--- src/rtl/mul_pkg.sv ---
// Shared types and helpers for the sequential shift-add multiplier.
// abs_tc works on a sign/zero-extended MUL_MAX_WIDTH value so any operand width up to that limit can use it.
package mul_pkg;

    typedef enum logic [1:0] {
        IDLE = 2'd0,
        RUN  = 2'd1,
        FIN  = 2'd2
    } mul_state_e;

    localparam int DEF_MUL_WIDTH = 32;
    localparam int MUL_MAX_WIDTH = 128;

    // Caller extends the operand (sign-extend when signed) before the call; truncate the result back to width.
    function automatic logic [MUL_MAX_WIDTH-1:0] abs_tc(
        input logic [MUL_MAX_WIDTH-1:0] value,
        input logic                     is_signed
    );
        return (is_signed && value[MUL_MAX_WIDTH-1]) ? -value : value;
    endfunction

endpackage

--- src/rtl/seq_mul_param.sv ---
// Iterative shift-add multiplier, one multiplier bit per cycle, signed or unsigned per operation.
// Latency WIDTH+1 cycles from accepted start to done; start is ignored while busy (no queueing).
module seq_mul_param
    import mul_pkg::*;
#(
    parameter int WIDTH = DEF_MUL_WIDTH
) (
    input  logic             clk,
    input  logic             rst_n,
    input  logic             start,
    input  logic             is_signed,
    input  logic [WIDTH-1:0] a,
    input  logic [WIDTH-1:0] b,
    output logic             busy,
    output logic             done,
    output logic [WIDTH-1:0] hi,
    output logic [WIDTH-1:0] lo
);

    localparam int CW = $clog2(WIDTH + 1);

    mul_state_e         r_state;
    logic [WIDTH-1:0]   r_mcand;
    logic [WIDTH-1:0]   r_mplier;
    logic [2*WIDTH-1:0] r_acc;
    logic               r_neg;
    logic [CW-1:0]      r_cnt;
    logic               r_done;
    logic [WIDTH-1:0]   r_hi;
    logic [WIDTH-1:0]   r_lo;

    logic [MUL_MAX_WIDTH-1:0] w_a_ext;
    logic [MUL_MAX_WIDTH-1:0] w_b_ext;
    logic [WIDTH-1:0]         w_a_mag;
    logic [WIDTH-1:0]         w_b_mag;
    logic [WIDTH:0]           w_addend;
    logic [WIDTH:0]           w_sum;
    logic [2*WIDTH-1:0]       w_result;

    always_comb begin
        w_a_ext = {MUL_MAX_WIDTH{is_signed & a[WIDTH-1]}};
        w_b_ext = {MUL_MAX_WIDTH{is_signed & b[WIDTH-1]}};
        w_a_ext[WIDTH-1:0] = a;
        w_b_ext[WIDTH-1:0] = b;
    end

    // Signed min magnitude 2^(WIDTH-1) still fits in WIDTH unsigned bits, so truncation is lossless.
    assign w_a_mag = WIDTH'(abs_tc(w_a_ext, is_signed));
    assign w_b_mag = WIDTH'(abs_tc(w_b_ext, is_signed));

    assign w_addend = r_mplier[0] ? {1'b0, r_mcand} : '0;
    assign w_sum    = {1'b0, r_acc[2*WIDTH-1:WIDTH]} + w_addend;
    assign w_result = r_neg ? -r_acc : r_acc;

    always_ff @(posedge clk or negedge rst_n) begin
        if (!rst_n) begin
            r_state  <= IDLE;
            r_mcand  <= '0;
            r_mplier <= '0;
            r_acc    <= '0;
            r_neg    <= 1'b0;
            r_cnt    <= '0;
            r_done   <= 1'b0;
            r_hi     <= '0;
            r_lo     <= '0;
        end else begin
            r_done <= 1'b0;
            case (r_state)
                IDLE: begin
                    if (start) begin
                        r_mcand  <= w_a_mag;
                        r_mplier <= w_b_mag;
                        r_neg    <= is_signed & (a[WIDTH-1] ^ b[WIDTH-1]);
                        r_acc    <= '0;
                        r_cnt    <= CW'(WIDTH);
                        r_state  <= RUN;
                    end
                end
                RUN: begin
                    // The carry bit of the sum drops into the top of the shifted accumulator.
                    r_acc    <= {w_sum, r_acc[WIDTH-1:1]};
                    r_mplier <= r_mplier >> 1;
                    r_cnt    <= r_cnt - CW'(1);
                    if (r_cnt == CW'(1)) begin
                        r_state <= FIN;
                    end
                end
                FIN: begin
                    {r_hi, r_lo} <= w_result;
                    r_done       <= 1'b1;
                    r_state      <= IDLE;
                end
                default: r_state <= IDLE;
            endcase
        end
    end

    assign busy = (r_state != IDLE);
    assign done = r_done;
    assign hi   = r_hi;
    assign lo   = r_lo;

endmodule

--- config.mk ---
export PLATFORM = ihp-sg13g2
export DESIGN_NAME = seq_mul_param
export DESIGN_NICKNAME = d
export VERILOG_FILES = /design/src/rtl/mul_pkg.sv /design/src/rtl/seq_mul_param.sv
export SDC_FILE = /design/constraint.sdc
export NUM_CORES = 1
export LEC_CHECK = 0
export BUFFER_PORTS_ARGS = -buffer_cell sg13g2_buf_2
export CAP_MARGIN = 20
export CORE_UTILIZATION = 40
export DETAILED_ROUTE_END_ITERATION = 6
export PLACE_DENSITY_LB_ADDON = 0.08
export SYNTH_ARGS = -nofsm -noshare
export SYNTH_HDL_FRONTEND = slang
export SYNTH_SLANG_ARGS = --single-unit
--- constraint.sdc ---
create_clock -name clk -period 4.8 [get_ports clk]
set_clock_uncertainty 0.05 [all_clocks]
set_input_delay 0.24 -clock clk [delete_from_list [all_inputs] [get_ports clk]]
set_output_delay 0.24 -clock clk [all_outputs]
set_load 0.1 [all_outputs]
==> qor.yml, run 1 <==
cpPeakStageDelay_ns: 0.33
num_tap_cells: 0
fin_tns_setup_ns: 0
power_frac_seq_pct: 44.2
drc_errors: 0
syn_area_per_cell_um2: 14.41
clockBufferDepth: 3
netlist_area_um2: 22980
vias_per_cell: 6.070
max-cap-violations: 0
required_ns: 4.93
leakage_nw: 2063
rsz0062_at_grt: "no"
cts_resized: 0
setup_viol: 0
drive_gt1_share_pct: 9.770
grt_pass1_vias: 11389
power_switching_mw: 2.706
grt_max_degree: 9
postCtsSetupRepairBufs: 0
cts_tree: "done"
wl_metal3_um: 22680
pin_count: 134
io_buffers: 133
end_kind: "flip-flop"
n_antenna_cell: 0
antenna_left: 0
area_delta_synth_final_pct: 12.03
cts_num_sinks: 202
insertion_delay_ns: 0.31
dr_wl_metal4_um: 607
cts_made_buffers: 31
hold_viol: 0
core-area_um2: 56930
relSlewSlack_pct: 85.98
wirelength_um: 44370
wl_metal2_um: 21080
vdd.ir_drop.worst_mv: 21.45
vias: 10811
grt_pass1_wl_um: 71730
synth.distinct_cells: 30
dr.pass1.iters: 5
synth_nets: 1662
hold_buffers: 0
drv_fanout: 0
grt.metal2_usage_pct: 16.46
clk_pin_slew_ns: 0.03
pwr-share-comb_pct: 37.2
power_mw: 7.829
place_congestion: 0.5013
synthFlopType: "dfrbpq_1"
worst-setup-path-type: "flip-flop to flip-flop"
grt_util_metal3_pct: 14.21
path_max_fanout: 8
grt_overflow: 0
cts-root-buf: "buf_8"
post-route-period-util_pct: 61.92
outcome: "finished clean"
synth_seq_area_share_pct: 43.08
antenna_found_initial: 0
place_ws_ns: 1.828
wl_per_cell_um: 24.91
worst_setup_path_start_kind: "flip-flop"
fp.dieArea_um2: 75440
dp_hpwl_um: 35500
drv_slew: 0
power_density_nw_per_um2: 304.2
die_w_um: 274.7
yosys_warnings: 1
sw_frac_of_total_pct: 34.56
rows: 63
die_h_um: 274.7
min_path_type: "input port to flip-flop"
p_clk_share_pct: 18.6
use_metal4_pct: 0
nets: 1848
initial_core_util_pct: 40.36
fin_ws_ns: 1.828
arrival_ns: 3.10
fmax_mhz: 336.4
p_int_mw: 5.121
drt_iter0_drc: 472
synthCells: 1594
worstMarginPinSlew_ns: 0.3515
finalCriticalPeriod_ns: 2.972
crit_chain: "buf_1, buf_1, buf_1, buf_1, o21ai_1, nand3_1, nand3_1, nand4_1, a21oi_1, a221oi_1, o21ai_1, a21o_1, a221oi_1, o21ai_1, o21ai_1, a21o_1, nand4_1"
ys_ff_latch: 202
cts_max_level: 2
grt_use_total_pct: 7.635
top_usage_layer: "Metal2"
crit_path_top_delay_cell: "a221oi_1"
==> layout make-up <==
cell class                 instances  area [um^2]
fill                            3525        31190
clock buffer                      34         1433
timing repair buffer             294         2375
multi-input combinational       1146        11460
inverter                         105        571.5
sequential                       202         9896
==> synth_stat cells (13+ instances only) <==
library cell	number	area (um^2)
nand2_1	240	1742
buf_1	135	979.8
a22oi_1	95	1031
or2_1	23	208.7
nand2b_1	16	145.2
xnor2_1	95	1379
inv_1	105	571.5
nor4_1	14	152.4
nor3_1	28	254.0
a21o_1	22	279.4
and2_1	33	299.4
nor2_1	86	624.2
nor2b_1	25	226.8
dfrbpq_1	202	9896
a21oi_1	49	444.5
xor2_1	93	1350
a221oi_1	13	188.7
o21ai_1	233	2114
nand3_1	24	217.7
==> power by group through the flow <==
| stage | clock (mW) | sequential [mW] | combinational (mW) |
|---|---|---|---|
| CTS | 1.48 | 3.48 | 2.93 |
| finish | 1.45 | 3.46 | 2.92 |
| floorplan | 0 | 3.57 | 2.15 |
| global placement | 0 | 3.49 | 2.91 |
| detailed placement | 0 | 3.49 | 2.92 |
| global route | 1.55 | 3.54 | 3.26 |
==> flip-flops by register name (all words and copies together) (netlist names) <==
name / count
r_mplier: 32
done: 1
r_neg: 1
hi: 32
r_acc: 64
r_cnt: 6
r_mcand: 32
r_state: 2
lo: 32
==> stage by stage <==
stage | utilization [%] | instances | cell area [um^2] | hold WS [ns]
6_report | 45.22 | 1781 | 25740 | 0.09287
5_1_grt | 45.22 | 1781 | 25740 | 0.06788
4_1_cts | 45.22 | 1781 | 25740 | 0.06939
3_5_place_dp | 42.70 | 1747 | 24310 | 0.2249
3_3_place_gp | 42.70 | 1747 | 24310 | 0.2223
2_1_floorplan | - | 1594 | 22980 | 0.2125
==> kinds of logic after synthesis <==
family,Yosys count,share of synthesized area (%)
buffers and inverters,246,7.037
XOR/XNOR,188,11.88
AO/OA/AOI/OAI,412,17.66
multiplexers,4,0.3159
AND/OR/NAND/NOR,542,20.03
flip-flops,202,43.08
==> path summary, 6_finish.rpt <==
kind / from / endpoint / slack [ns] / cells past startpoint
worst max-delay path: r_mplier[0] / r_acc[60] / 1.83 / 17
worst min-delay path: b[31] / r_mplier[31] / 0.09 / 3
worst max register to register: r_mplier[0] / r_acc[60] / 1.83 / 17
worst min register to register: lo[26] / lo[26] / 0.23 / 2
max in group asynchronous: rst_n / r_acc[33] / 3.27 / 6
min in group asynchronous: rst_n / lo[5] / 0.15 / 1
==> placed cells by master, fill, tap and decap left out, types with 23 or more instances in the layout <==
master	n
a21oi_1	49
a22oi_1	95
and2_1	33
buf_1	161
buf_16	29
buf_2	133
dfrbpq_1	202
inv_1	105
nand2_1	240
nand3_1	24
nor2_1	86
nor2b_1	25
nor3_1	28
o21ai_1	233
or2_1	23
xnor2_1	95
xor2_1	93
==> routing by layer <==
layer	vias to the layer above	part of all wire (%)
Metal1	5873	-
Metal2	4824	48
Metal3	114	51
Metal4	0	1.4
Metal5	-	0
==> worst max-delay path, delay by kind of cell (launching register included) <==
kind	cells	cell delay [ns]
buf+inv	4	0.66
simple gates	4	0.34
compound gates	9	1.55
flops	1	0.24
No activity file was read; power rests on OpenSTA's default activity.
==> inputs of run 2 (changes only) <==
--- a/config.mk
+++ b/config.mk
@@ -5,6 +5,7 @@
 export SDC_FILE = /design/constraint.sdc
 export NUM_CORES = 1
 export LEC_CHECK = 0
+export ABC_AREA = 1
 export BUFFER_PORTS_ARGS = -buffer_cell sg13g2_buf_2
 export CAP_MARGIN = 20
 export CORE_UTILIZATION = 40
==> constraint.sdc (replaced) <==
create_clock -name clk -period 2.9 [get_ports clk]
set_clock_uncertainty 0.05 [all_clocks]
set_input_delay 0.145 -clock clk [delete_from_list [all_inputs] [get_ports clk]]
set_output_delay 0.145 -clock clk [all_outputs]
set_load 0.1 [all_outputs]
==> run 2 against run 1 <==
Via count fell by 4.6%. Clock power rose by 66%. Sequential power rose by 71%.
==> qor.yml, run 2 <==
outcome: "finished clean"
synthCells: 1503
synth_simple_gate_area_share_pct: 21.78
die_h_um: 265.2
fp.dieArea_um2: 70330
synthFlopType: "dfrbpq_1"
cts_tree: "done"
place_ws_ns: -0.06383
n_antenna_cell: 0
post-route-period-util_pct: 97.57
hp-start: "a[20]"
cts_max_level: 2
antenna_left: 0
arrival_ns: 2.95
fmax_mhz: 353.4
worstMarginPinSlew_ns: 0.4361
hold_end: "r_mcand[20]"
vias: 10312
min_path_type: "input port to flip-flop"
core-area_um2: 52150
synth_comb_area_leader: "simple AND/OR/NAND/NOR gates"
area_delta_synth_final_pct: 18.64
ff2ff_path_depth: 25
grt_pass1_vias: 10895
cts_num_sinks: 202
io_buffers: 133
drc_errors: 0
clockBufferDepth: 3
pin_count: 134
power_mw: 14.19
yosysMostFrequentCell: "dfrbpq_1"
r2r_start: "r_acc[1]"
syn_area_per_cell_um2: 14.10
cts_made_buffers: 31
wirelength_um: 42300
nets: 1880
final_cell_count_no_fill: 1813
grt_max_degree: 9
required_ns: 3.02
ys_top_cells_by_count: "202 x dfrbpq_1, 197 x nand2_1, 191 x o21ai_1, 188 x nor2_1, 170 x inv_1"
layout_commonest_cell: "dfrbpq_1"
fin_ws_ns: 0.07057
end_kind: "flip-flop"
synth_nets: 1571
yosysTopAreaCell: "dfrbpq_1"
hold_depth: 3
insertion_delay_ns: 0.30
wl_per_cell_um: 23.33
die_w_um: 265.2
drv_fanout: 0
grt_pass1_wl_um: 66410
clk_pin_slew_ns: 0.03
worst_setup_path_start_kind: "flip-flop"
drive_gt1_share_pct: 13.62
muxShareOfSynthArea_pct: 0.08560
finalCriticalPeriod_ns: 2.829
synth_seq_area_share_pct: 46.69
synth_compound_area_share_pct: 15.95
num_tap_cells: 0
wl_metal2_um: 20380
fin_tns_setup_ns: 0
relSlewSlack_pct: 82.61
power_density_nw_per_um2: 564.2
antenna_found_initial: 0
synthTopCellsByArea: "dfrbpq_1 47%, o21ai_1 8.2%, nand2_1 6.7%"
nFillCells: 3143
grt_overflow: 0
largest_reg_flops: 64
place_congestion: 0.5119
cts-root-buf: "buf_8"
dp.cells: 1750
vdd.ir_drop.worst_mv: 14.73
setup_viol: 0
vias_per_cell: 5.688
synth.distinct_cells: 32
regMostFlops: "r_acc"
yosys_warnings: 1
hold_viol: 0
rrSetupSlack_ns: 0.07
synth-xor-area-share_pct: 8.423
dr_wl_metal4_um: 309
r2r_end: "hi[21]"
synth_top_cell_area_share_pct: 46.69
dr.pass1.iters: 4
rsz0062_at_grt: "yes"
initial_core_util_pct: 40.65
dp_hpwl_um: 33660
drv_slew: 0
path_max_fanout: 7
worst-setup-path-type: "flip-flop to flip-flop"
rows: 60
netlist_area_um2: 21200
leakage_nw: 1813
ys_ff_latch: 202
finish.utilization_pct: 48.22
max-cap-violations: 0
wl_metal3_um: 21600
maxUsedRoutingLayer: "Metal4"
final_cell_mix: "200 x dfrbpq_1, 199 x buf_1, 191 x o21ai_1"
grt_use_total_pct: 7.759
drt_iter0_drc: 337
==> run 2: changes by cell type after synthesis, sizes merged, moves of 42 or more <==
cell   before  now
nor2       86  195
a22oi      95   16
inv       105  174
a21oi      49  157
o21ai     233  191
buf       141   71
xor2       93   27
==> run 2: final cells by class <==
class / instances / area (um^2) / area share (%)
inverter: 174 / 963.4 / 3.831
clock buffer: 34 / 1433 / 5.700
sequential: 202 / 9899 / 39.37
timing repair buffer: 347 / 2881 / 11.46
multi-input combinational: 1056 / 9968 / 39.64
==> run 2: how the worst max path moves through the flow <==
stage | start | to | slack, ns | cells after the start
2_1_floorplan | r_acc[2] | hi[24] | 0.08 | 24
3_3_place_gp | b[0] | r_mplier[31] | -0.05 | 26
3_5_place_dp | a[1] | r_mcand[31] | -0.06 | 29
4_1_cts | r_acc[1] | hi[27] | 0.006 | 25
5_1_grt | r_acc[1] | hi[27] | -0.20 | 25
6_report | r_acc[1] | hi[21] | 0.07 | 25
==> run 2: kinds of logic (layout without fill, tap and decap cells) <==
logic type             Yosys count  in the layout
AND/OR/NAND/NOR                565            565
AO/OA/AOI/OAI                  367            367
buffers and inverters          245            555
flip-flops                     202            202
XOR/XNOR                       123            123
multiplexers                     1              1
==> run 2: layer usage <==
layer	vias to the layer above	track usage (%)
Metal1	5679	-
Metal2	4575	16.35
Metal3	58	14.68
Metal4	0	0.07939
Metal5	-	0
==> run 2: critical path: stages, from the launching register on <==
cell      delay [ns]
dfrbpq_2        0.18
nor2_2          0.06
nand4_1         0.15
nor3_2          0.12
nand2_2         0.08
nor2_2          0.08
nand2_2         0.08
nor3_2          0.10
nand2_2         0.07
nor2_2          0.07
nand2_2         0.06
nor3_2          0.09
nand4_1         0.16
nor3_2          0.11
nand4_1         0.16
nor3_2          0.12
nand4_1         0.13
buf_2           0.12
nor2_2          0.06
nand3_1         0.12
nor3_2          0.11
buf_8           0.11
buf_1           0.07
a21oi_2         0.06
xnor2_1         0.12
a21oi_1         0.07
==> run 2: stage by stage <==
step | hold WS [ns] | cell area (um^2)
4_1_cts | 0.001877 | 24770
3_5_place_dp | 0.2319 | 23220
5_1_grt | 0.006489 | 25150
2_1_floorplan | 0.1920 | 21200
3_3_place_gp | 0.2307 | 23220
6_report | 0.01862 | 25150
==> run 2: timing repair <==
action                                 4_1_cts  5_1_grt
setup buffers                                0       23
resized for setup                            0       53
setup endpoints to repair                    0       41
endpoints found under the hold margin        7        0
hold buffers                                 7        0
==> run 2: where the power goes <==
part	switching, mW	internal (mW)	total, mW
clock network	0.830	1.57	2.40
registers	0.498	5.40	5.90
logic	3.90	1.99	5.89
total	5.23	8.96	14.2
==> inputs of run 3 (changes only) <==
--- a/config.mk
+++ b/config.mk
@@ -8,6 +8,8 @@
 export ABC_AREA = 1
 export BUFFER_PORTS_ARGS = -buffer_cell sg13g2_buf_2
 export CAP_MARGIN = 20
+export CORE_ASPECT_RATIO = 1.25
+export CORE_MARGIN = 18
 export CORE_UTILIZATION = 40
 export DETAILED_ROUTE_END_ITERATION = 6
 export PLACE_DENSITY_LB_ADDON = 0.08
==> run 3 against run 2 <==
Clock-buffer cell count is the same. Combinational power shrank 1%. Critical path type unchanged. Global-route usage shrank 0.30 points. Sequential cell count is the same. Critical endpoint is now hi[29]. First-iteration DRC count grew 20%. Highest routed layer unchanged. Setup slack lost 0.032 ns. Die area grew 0.90%. Hold slack gained 0.0056 ns. Design area grew 0.94%.
==> qor.yml, run 3 (same netlist as run 2, synthesis figures left out) <==
post-route-period-util_pct: 98.66
required_ns: 3.04
design_area_um2: 25380
core-area_um2: 52030
drv_slew: 0
num_tap_cells: 0
pwr-share-comb_pct: 41.4
cts_max_level: 2
cts_num_sinks: 202
grt_pass1_wl_um: 64020
dp_hpwl_um: 32340
min_path_type: "input port to flip-flop"
final_cell_mix: "223 x buf_1, 201 x dfrbpq_1, 191 x o21ai_1"
initial_core_util_pct: 40.74
drc_errors: 0
worst-setup-path-type: "flip-flop to flip-flop"
nets: 1913
worstMarginPinSlew_ns: 0.3794
clk_pin_slew_ns: 0.03
sw_frac_of_total_pct: 36.08
n_antenna_cell: 0
dpl-instance-area_um2: 23530
clockBufferDepth: 3
power_mw: 14.07
setup_viol: 0
vdd.ir_drop.worst_mv: 16.47
whs_ns: 0.02421
fp.dieArea_um2: 70960
dr.pass1.iters: 4
grt_overflow: 0
pin_count: 134
cts_tree: "done"
place_ws_ns: -0.06532
antenna_left: 0
vias_per_cell: 5.468
wl_per_cell_um: 21.69
layout_commonest_cell: "buf_1"
end_kind: "flip-flop"
wirelength_um: 40040
max-cap-violations: 0
fin_tns_setup_ns: 0
area_delta_synth_final_pct: 19.75
drv_fanout: 0
p_int_mw: 8.993
power_switching_mw: 5.077
power_density_nw_per_um2: 554.4
largest_reg_flops: 64
grt_use_total_pct: 7.460
place_congestion: 0.5160
finalCriticalPeriod_ns: 2.861
io_buffers: 133
drive_gt1_share_pct: 12.73
rows: 67
drt_iter0_drc: 405
arrival_ns: 3.00
die_h_um: 293.4
hold_viol: 0
power_frac_seq_pct: 41.8
worst_setup_path_start_kind: "flip-flop"
fmax_mhz: 349.5
die_w_um: 241.9
rsz0062_at_grt: "yes"
fin_ws_ns: 0.03872
regMostFlops: "r_acc"
cts_made_buffers: 31
grt_max_degree: 9
cts-root-buf: "buf_8"
vias: 10094
p_clk_share_pct: 16.8
insertion_delay_ns: 0.30
leakage_nw: 1781
antenna_found_initial: 0
path_max_fanout: 7
outcome: "finished clean"
relSlewSlack_pct: 84.87
grt_pass1_vias: 10546
-- run 3: routing by layer --
metal   wire [um]  GRT usage (%)  share of wire (%)  up-vias
Metal5          0              0                  0        -
Metal4        470              0                1.2        0
Metal3      18750          12.82                 47       73
Metal2      20830          17.46                 52     4276
Metal1          -              -                  -     5745
-- run 3: power by group through the flow --
stage / Clock (mW) / Combinational [mW] / Sequential (mW)
after global routing: 2.51 / 6.50 / 6.00
after global placement: 0 / 5.69 / 5.92
final: 2.37 / 5.83 / 5.88
after floorplan: 0 / 3.28 / 6.81
after CTS: 2.41 / 5.75 / 5.90
after detailed placement: 0 / 5.72 / 5.93
-- run 3: path summary, 6_finish.rpt --
kind / start / end / slack [ns] / cells after the start
max reg2reg: r_acc[1] / hi[29] / 0.04 / 26
min: a[20] / r_mcand[20] / 0.02 / 3
min reg2reg: hi[30] / hi[30] / 0.24 / 2
min in group asynchronous: rst_n / r_acc[57] / 0.12 / 1
max in group asynchronous: rst_n / r_mcand[4] / 1.81 / 5
max: r_acc[1] / hi[29] / 0.04 / 26
-- run 3: what timing repair did --
action	4_1_cts	5_1_grt
hold buffers	12	0
endpoints found under the hold margin	12	0
setup endpoints to repair	0	34
setup buffers	0	10
gates resized for setup	0	38
-- run 3: area by class of cell --
type,count,area (um^2)
Fill cell,3185,26650
Timing Repair Buffer,380,3164
Sequential cell,202,9898
Clock buffer,34,1433
Multi-Input combinational cell,1056,9927
Inverter,174,959.8
-- run 3: metrics by stage --
stage / cells / util (%)
4_1_cts: 1837 / 48.36
5_1_grt: 1846 / 48.78
3_3_place_gp: 1791 / 45.23
3_5_place_dp: 1791 / 45.23
2_1_floorplan: 1503 / -
6_report: 1846 / 48.78
-- run 3: critical path: stages (launching register included) --
cell and delay [ns]:
dfrbpq_1 0.18, nor2_2 0.07, nand4_1 0.14, nor3_2 0.12, nand2_2 0.07, nor2_2 0.07, nand2_2 0.06, nor3_2 0.09
nand2_2 0.07, nor2_2 0.07, nand2_2 0.06, nor3_2 0.09, nand4_1 0.18, nor3_2 0.12, nand4_1 0.17, nor3_2 0.11
nand4_1 0.11, buf_2 0.11, nor2_2 0.05, nand3_1 0.14, nor3_2 0.14, buf_8 0.12, nand4_1 0.14, nand2_1 0.06
nand2_1 0.05, nand3_1 0.04, nand2_1 0.05
